<file path="config.mk">
export PLATFORM = ihp-sg13g2
export DESIGN_NAME = bus_cycle_ctrl
export DESIGN_NICKNAME = d
export VERILOG_FILES = /design/src/rtl/bus_cycle_ctrl.sv
export SDC_FILE = /design/constraint.sdc
export NUM_CORES = 1
export LEC_CHECK = 0
export ABC_AREA = 0
export BUFFER_PORTS_ARGS = -buffer_cell sg13g2_buf_2
export CAP_MARGIN = 25
export CORE_UTILIZATION = 49
export DETAILED_ROUTE_END_ITERATION = 10
export HOLD_SLACK_MARGIN = 0.06
export PLACE_DENSITY_LB_ADDON = 0.05
export SYNTH_ARGS = -nofsm -noshare
export SYNTH_HDL_FRONTEND = slang
export SYNTH_SLANG_ARGS = --single-unit
</file>
<file path="constraint.sdc">
create_clock -name phi1 -period 1.45 [get_ports phi1]
set_input_delay 0 -clock phi1 [delete_from_list [all_inputs] [get_ports phi1]]
set_output_delay 0 -clock phi1 [all_outputs]
set_load 0.01 [all_outputs]
</file>
<file path="src/rtl/bus_cycle_ctrl.sv">
// 8085 multiplexed-bus cycle controller.
// Runs one T1/T2/TW/T3 machine cycle per accepted request.
module bus_cycle_ctrl #(
    parameter int WAIT_W     = 4,
    parameter int WAIT_LIMIT = 0
) (
    input  logic        phi1,
    input  logic        reset,
    input  logic        start,
    input  logic [2:0]  cyc_type,
    input  logic [15:0] addr,
    input  logic [7:0]  wdata,
    input  logic        ready,
    input  logic [7:0]  ad_in,
    output logic [7:0]  ad_out,
    output logic        ad_oe,
    output logic [7:0]  a_hi,
    output logic        ALE,
    output logic        RDn,
    output logic        WRn,
    output logic        INTAn,
    output logic        IOMn,
    output logic        S1,
    output logic        S0,
    output logic [7:0]  rdata,
    output logic        done,
    output logic        timeout,
    output logic        busy,
    output logic [4:0]  t_state
);

    typedef enum logic [4:0] {
        TI = 5'b00001,
        TW = 5'b00010,
        T3 = 5'b00100,
        T2 = 5'b01000,
        T1 = 5'b10000
    } state_t;

    localparam logic [2:0] C_OF   = 3'd0;
    localparam logic [2:0] C_MR   = 3'd1;
    localparam logic [2:0] C_MW   = 3'd2;
    localparam logic [2:0] C_IOR  = 3'd3;
    localparam logic [2:0] C_IOW  = 3'd4;
    localparam logic [2:0] C_INTA = 3'd5;

    localparam logic [WAIT_W-1:0] LIM  = WAIT_W'(WAIT_LIMIT);
    localparam logic [WAIT_W-1:0] WMAX = '1;

    state_t            state;
    logic [2:0]        typ;
    logic [7:0]        wd_q;
    logic [WAIT_W-1:0] wcnt;
    logic              armed;

    logic take;
    logic rd_c;
    logic wr_c;
    logic ia_c;
    logic io_new;

    // Only TI and T3 may accept; reserved codes are simply dropped.
    assign take = start && (state == TI || state == T3)
                  && (cyc_type <= C_INTA);

    assign rd_c   = (typ == C_OF) || (typ == C_MR) || (typ == C_IOR);
    assign wr_c   = (typ == C_MW) || (typ == C_IOW);
    assign ia_c   = (typ == C_INTA);
    assign io_new = (cyc_type == C_IOR) || (cyc_type == C_IOW);

    assign t_state = state;

    // {S1, S0, IOMn}
    function automatic logic [2:0] status(input logic [2:0] t);
        case (t)
            C_OF:    status = 3'b110;
            C_MR:    status = 3'b100;
            C_MW:    status = 3'b010;
            C_IOR:   status = 3'b101;
            C_IOW:   status = 3'b011;
            C_INTA:  status = 3'b111;
            default: status = 3'b000;
        endcase
    endfunction

    always_ff @(posedge phi1) begin
        if (reset) begin
            state   <= TI;
            typ     <= C_OF;
            wd_q    <= 8'h00;
            wcnt    <= '0;
            armed   <= 1'b0;
            ALE     <= 1'b0;
            RDn     <= 1'b1;
            WRn     <= 1'b1;
            INTAn   <= 1'b1;
            IOMn    <= 1'b0;
            S1      <= 1'b0;
            S0      <= 1'b0;
            ad_oe   <= 1'b0;
            ad_out  <= 8'h00;
            a_hi    <= 8'h00;
            rdata   <= 8'h00;
            done    <= 1'b0;
            timeout <= 1'b0;
            busy    <= 1'b0;
        end else begin
            done    <= 1'b0;
            timeout <= 1'b0;
            case (state)
                TI: ;
                T1: begin
                    state <= T2;
                    ALE   <= 1'b0;
                    RDn   <= ~rd_c;
                    WRn   <= ~wr_c;
                    INTAn <= ~ia_c;
                    ad_oe <= wr_c;
                    if (wr_c) ad_out <= wd_q;
                end
                T2: begin
                    if (ready) begin
                        state <= T3;
                    end else begin
                        state <= TW;
                        wcnt  <= WAIT_W'(1);
                    end
                end
                TW: begin
                    if (ready) begin
                        state <= T3;
                    end else if (WAIT_LIMIT != 0 && wcnt == LIM) begin
                        state <= T3;
                        armed <= 1'b1;
                    end else if (wcnt != WMAX) begin
                        wcnt <= wcnt + 1'b1;
                    end
                end
                T3: begin
                    done    <= 1'b1;
                    timeout <= armed;
                    armed   <= 1'b0;
                    wcnt    <= '0;
                    if (rd_c || ia_c) rdata <= ad_in;
                    state   <= TI;
                    busy    <= 1'b0;
                    RDn     <= 1'b1;
                    WRn     <= 1'b1;
                    INTAn   <= 1'b1;
                    ad_oe   <= 1'b0;
                end
                default: state <= TI;
            endcase
            // A new request overrides the T3 wind-down above.
            if (take) begin
                typ            <= cyc_type;
                wd_q           <= wdata;
                state          <= T1;
                busy           <= 1'b1;
                ALE            <= 1'b1;
                RDn            <= 1'b1;
                WRn            <= 1'b1;
                INTAn          <= 1'b1;
                ad_oe          <= 1'b1;
                ad_out         <= addr[7:0];
                a_hi           <= io_new ? addr[7:0] : addr[15:8];
                {S1, S0, IOMn} <= status(cyc_type);
            end
        end
    end

endmodule

</file>
==> flow_metrics.tcl, run 1 <==
set metrics [dict create \
    gp_congestion 0.5095 \
    root_buffer "buf_4" \
    status "completed" \
    grt_max_degree 9 \
    wire_per_inst_um 21.45 \
    clockPowerShare 0.190 \
    cts_sinks 50 \
    holdCritPathClass "in2reg" \
    route.detailed.drc 0 \
    path_cells "xor2_1, and4_1, buf_2, buf_2, o21ai_1, a21oi_1" \
    crit_fanout 8 \
    placed_area_um2 5554 \
    final_cell_area_um2 6321 \
    top_level_ports 79 \
    viasPerCell 5.088 \
    rr_worst_depth 6 \
    rsz0062_at_grt "false" \
    drv_cap 0 \
    setup-violations-final 0 \
    vdd_drop_max_uv 3580 \
    ys_warn_count 1 \
    grt_overflow_total 0 \
    hp-start "start" \
    pwr-share-seq 0.686 \
    combPwrFrac 0.124 \
    cp_slowest_cell "and4_1" \
    worst_slew_pin_slew_ns 0.3915 \
    clock_latency_ns 0.23 \
    nets 488 \
    synth_cell_types 27 \
    cts_resized 0 \
    arrival_ns 1.38 \
    cts_tree "done" \
    path_common_cell "buf_2" \
    internal_power_uw 2356 \
    fillers 407 \
    hold_violations 0 \
    r2r_setup_slack_ns 0.17 \
    synthesis.area_um2 4478 \
    netlist_instances 271 \
    first_pass_iters 4 \
    first_iter_violations 143 \
    clock_path_buffers 2 \
    critPathKind "reg2reg" \
    setup-tns-final_ns 0 \
    antenna_found_initial 0 \
    max_freq_ghz 0.7807 \
    final_max_slew_viol_count 0 \
    grt_pass1_vias 2451 \
    crit_start "t_state[0]$_SDFFE_PP1P_" \
    clk_pin_slew_ns 0.05 \
    r2r_start "t_state[0]$_SDFFE_PP1P_" \
    postCtsHoldBufs 37 \
    max_slew_margin 0.8439 \
    cts_setup_buffers 0 \
    port_buffers 77 \
    p_leak_uw 0.1821 \
    area_delta_synth_final_pct 41.17 \
    min_period_ns 1.281 \
    end_kind "flip-flop" \
    cp.buffers_inverters 2 \
    cp.depth 6 \
    regToRegEndpoint "a_hi[7]$_SDFFE_PP0P_" \
    critPathMaxStageDelay_ns 0.27 \
    core.rowCount 24 \
    h-tree-depth 3 \
    postSynthAreaPerCell_um2 16.52 \
    ys_seq_area_frac 0.5470 \
    mostFrequentLayoutCell "buf_2" \
    drive_above_1_share 0.2009 \
    crit_family "buffers and inverters" \
    taps 0 \
    antenna_cells 0 \
    start_util 0.5194 \
    cp.required_ns 1.55 \
    ant_nets 0 \
    drv_fanout 0 \
    startpoint_type "flip-flop" \
    multi_input_area_um2 1725 \
    dieArea_um2 17060 \
    fp.coreArea_um2 8622 \
    hold_slack_ns 0.1889 \
    numCtsBuffers 9 \
    grt_pass1_wl_mm 15.54 \
    seqCellArea_um2 2449 \
    routed_wl_mm 9.719 \
    die-width_um 130.6 \
    vias 2305 \
    mostFrequentLayoutCells "buf_2, dfrbpq_1, tiehi" \
    finalClockSkew_ns 0.003285 \
    period_share 0.8833 \
    critPathCapture "a_hi[7]$_SDFFE_PP0P_" \
    place_hpwl_mm 7.400 \
    grt_use_total 0.08003 \
    p_switching_uw 507.9 \
    powerDensity_nw_per_um2 453.1 \
    die_h_um 130.6 \
    switching_share 0.1773 \
    ys_ff_latch 50 \
]
## cell usage after synthesis
master	instances	area, um2
mux2_1	9	163.3
nand4_1	2	21.77
buf_2	6	54.43
buf_4	1	14.52
nor4_1	1	10.89
buf_1	13	94.35
and3_1	8	101.6
a21oi_2	1	14.52
and2_1	3	27.22
nand3b_1	1	12.70
dfrbpq_1	50	2449
tiehi	1	7.258
nor2_1	17	123.4
nand2_1	28	203.2
nor2b_1	4	36.29
a21o_1	2	25.40
o21ai_1	33	299.4
inv_1	23	125.2
and4_1	1	14.52
nand2b_1	4	36.29
a221oi_1	7	101.6
a21oi_1	33	299.4
nor3_1	6	54.43
nor4_2	1	21.77
nand3_1	11	99.79
tielo	1	7.258
xor2_1	4	58.06
## power by group through the flow
stage               combinational [uW]  clock (uW)  sequential [uW]
global route                       393         610             1970
finish                             355         544             1970
global placement                   284           0             1990
CTS                                351         565             1970
detailed placement                 289           0             1990
floorplan                          157           0             1990
## through the flow
step,std cells,utilization,worst slack (ns),total power (uW)
6_report,453,0.7332,0.1692,2864
5_1_grt,453,0.7332,0.03644,2973
2_1_floorplan,320,-,0.4127,2151
3_3_place_gp,401,0.6442,0.2179,2275
3_5_place_dp,401,0.6442,0.1916,2281
4_1_cts,453,0.7332,0.1754,2881
## cell families after synthesis
| kind of cell | after synthesis | share of synthesized area |
|---|---|---|
| and+or+nand+nor | 87 | 0.1706 |
| muxes | 9 | 0.03647 |
| AOI/OAI and AO/OA | 76 | 0.1653 |
| buffers and inverters | 43 | 0.06442 |
| other | 2 | 0.003241 |
| xor gates and xnor gates | 4 | 0.01297 |
| DFF | 50 | 0.5470 |
## layer usage
layer	wire length, um	vias up	GRT usage
Metal2	5508	989	0.2181
Metal5	0	-	0
Metal1	-	1269	-
Metal3	3953	47	0.1154
Metal4	257	0	0
## worst register-to-register path, stage delays in order, from the launching register on
cell and delay, ns:
dfrbpq_1 0.26, xor2_1 0.16, and4_1 0.27, buf_2 0.16, buf_2 0.14, o21ai_1 0.08, a21oi_1 0.08
## area by class of cell
cell class / count / share of cell area
Sequential cell: 50 / 0.3875
Multi-Input combinational cell: 176 / 0.2730
Timing Repair Buffer: 138 / 0.2354
Tie cell: 51 / 0.05855
Clock buffer: 9 / 0.02067
Inverter: 23 / 0.01980
Clock inverter: 6 / 0.005166
## how the worst min path moves through the flow
stage,to,cells after the start,slack [ns]
final,t_state[4]$_SDFFE_PP0P_,5,0.19
after global routing,t_state[4]$_SDFFE_PP0P_,5,0.20
after CTS,t_state[4]$_SDFFE_PP0P_,5,0.18
after detailed placement,t_state[1]$_SDFFE_PP0P_,2,0.13
after global placement,t_state[1]$_SDFFE_PP0P_,2,0.12
after floorplan,t_state[1]$_SDFFE_PP0P_,1,0.05
## registers in the layout, indices dropped and copies added, names as in the netlist, 3 cells and up
| register | flops |
|---|---|
| t_state | 5 |
| rdata | 8 |
| a_hi | 8 |
| typ | 3 |
| ad_out | 8 |
| wd_q | 8 |
Note: power is estimated with default switching activity, not from simulation.
==> run 2: changes to the inputs <==
==> constraint.sdc (replaced) <==
create_clock -name phi1 -period 1.2 [get_ports phi1]
set_input_delay 0 -clock phi1 [delete_from_list [all_inputs] [get_ports phi1]]
set_output_delay 0 -clock phi1 [all_outputs]
set_load 0.01 [all_outputs]
==> run 2 against run 1 <==
  * Clock power increased by 21%
  * Worst hold slack better by 0.024 ns
  * Non-clock buffer count increased by 13
  * Worst setup slack lost 0.12 ns
  * Sequential power increased by 21%
  * First-iteration DRC count down 29%
  * Critical path type is now in2reg
  * Largest cell class unchanged
==> flow_metrics.tcl, run 2 (synthesized netlist as in run 1, its figures left out) <==
set metrics [dict create \
    place_hpwl_mm 7.429 \
    cts_tree "done" \
    drive_above_1_share 0.2189 \
    max_slew_margin 0.8507 \
    clock_latency_ns 0.23 \
    gp_congestion 0.5103 \
    first_pass_iters 4 \
    cts_sinks 50 \
    arrival_ns 1.25 \
    setup-tns-final_ns 0 \
    hold_violations 0 \
    regToRegEndpoint "ad_out[5]$_SDFFE_PP0P_" \
    post-route-util 0.7508 \
    critPathKind "in2reg" \
    mostFrequentLayoutCells "buf_2, tiehi, dfrbpq_1" \
    root_buffer "buf_4" \
    start_util 0.5194 \
    vdd_drop_max_uv 7350 \
    drv_cap 0 \
    grt_max_degree 9 \
    top_level_ports 79 \
    routed_wl_mm 10.20 \
    end_kind "flip-flop" \
    metal2_length_mm 5.969 \
    clock_path_buffers 2 \
    first_iter_violations 102 \
    vias 2410 \
    ant_nets 0 \
    grt_overflow_total 0 \
    status "completed" \
    grt_pass1_vias 2539 \
    area_delta_synth_final_pct 44.57 \
    viasPerCell 5.172 \
    worst_slew_pin_slew_ns 0.3744 \
    nets 501 \
    hp-start "start" \
    die_h_um 130.6 \
    drv_fanout 0 \
    final_max_slew_viol_count 0 \
    r2r_start "t_state[0]$_SDFFE_PP1P_" \
    cp.required_ns 1.30 \
    port_buffers 77 \
    route.detailed.drc 0 \
    rsz0062_at_grt "false" \
    clk_pin_slew_ns 0.05 \
    max_freq_ghz 0.8701 \
    grt_pass1_wl_mm 15.83 \
    fp.coreArea_um2 8622 \
    p_leak_uw 0.1770 \
    die-width_um 130.6 \
    hold_depth 6 \
    dieArea_um2 17060 \
    period_share 0.9577 \
    place_ws_ns 0.05172 \
    finalClockSkew_ns 0.002941 \
    timing.final.ws_setup_ns 0.05072 \
    wire_per_inst_um 21.89 \
    rr_worst_depth 7 \
    min_period_ns 1.149 \
    antenna_cells 0 \
    fin_cells 466 \
    min_to "ALE$_SDFFE_PP0P_" \
    powerDensity_nw_per_um2 538.4 \
    r2r_setup_slack_ns 0.08 \
    holdCritPathClass "in2reg" \
    mostFrequentLayoutCell "buf_2" \
    grt_use_total 0.08197 \
    setup-violations-final 0 \
    dp.cells 406 \
    numCtsBuffers 9 \
    crit_fanout 8 \
    startpoint_type "input pin" \
    detailroute.wirelength.metal3_mm 4.093 \
    h-tree-depth 3 \
    core.rowCount 24 \
    antenna_found_initial 0 \
    wl_metal4_um 136 \
    taps 0 \
]
-- run 2: worst max-delay path, stage by stage --
cell and delay [ns]:
dlygate4sd3_1 0.37, buf_2 0.11, nand3b_1 0.13, o21ai_1 0.06
buf_1 0.24, mux2_1 0.23, a21oi_1 0.10
-- run 2: cell type report --
class | instances | area (um2)
inverters | 23 | 125.2
tie cells | 51 | 370.1
fillers | 385 | 2148
multi-input cells | 176 | 1729
clock buffers | 9 | 130.6
flip-flops and latches | 50 | 2455
repair buffers | 151 | 1631
clock inverters | 6 | 32.66
-- run 2: worst max path at each step --
stage               cells after the start                endpoint               startpoint
finish                                  7    a_hi[0]$_SDFFE_PP0P_              cyc_type[2]
global route                            7  ad_out[5]$_SDFFE_PP0P_  t_state[0]$_SDFFE_PP1P_
CTS                                     6    a_hi[2]$_SDFFE_PP0P_  t_state[2]$_SDFFE_PP0P_
detailed placement                      6    a_hi[3]$_SDFFE_PP0P_  t_state[2]$_SDFFE_PP0P_
global placement                        6    a_hi[2]$_SDFFE_PP0P_  t_state[2]$_SDFFE_PP0P_
floorplan                               6         S0$_SDFFE_PP0P_  t_state[2]$_SDFFE_PP0P_
-- run 2: timing repair --
action	in CTS	in global routing
setup buffers	0	8
setup endpoints to repair	0	35
resized for setup	0	9
hold buffers	37	0
endpoints found under the hold margin	39	0
-- run 2: through the flow --
stage	hold slack [ns]	instance area [um2]	power, uW
after floorplan	0.05278	4834	2599
after global placement	0.1207	5616	2758
after detailed placement	0.1210	5616	2769
after CTS	0.1969	6383	3496
after global routing	0.2198	6474	3616
final	0.2126	6474	3485
-- run 2: layer usage --
| metal | global-route usage | vias to the layer above | part of all wire |
|---|---|---|---|
| Metal1 | - | 1293 | - |
| Metal4 | 0 | 0 | 0.013 |
| Metal3 | 0.1191 | 35 | 0.40 |
| Metal5 | 0 | - | 0 |
| Metal2 | 0.2223 | 1082 | 0.59 |
-- run 2: power breakdown --
part	internal (uW)	switching, uW
Sequential	2340	37.0
Combinational	232	218
Clock	292	366
Total	2860	622
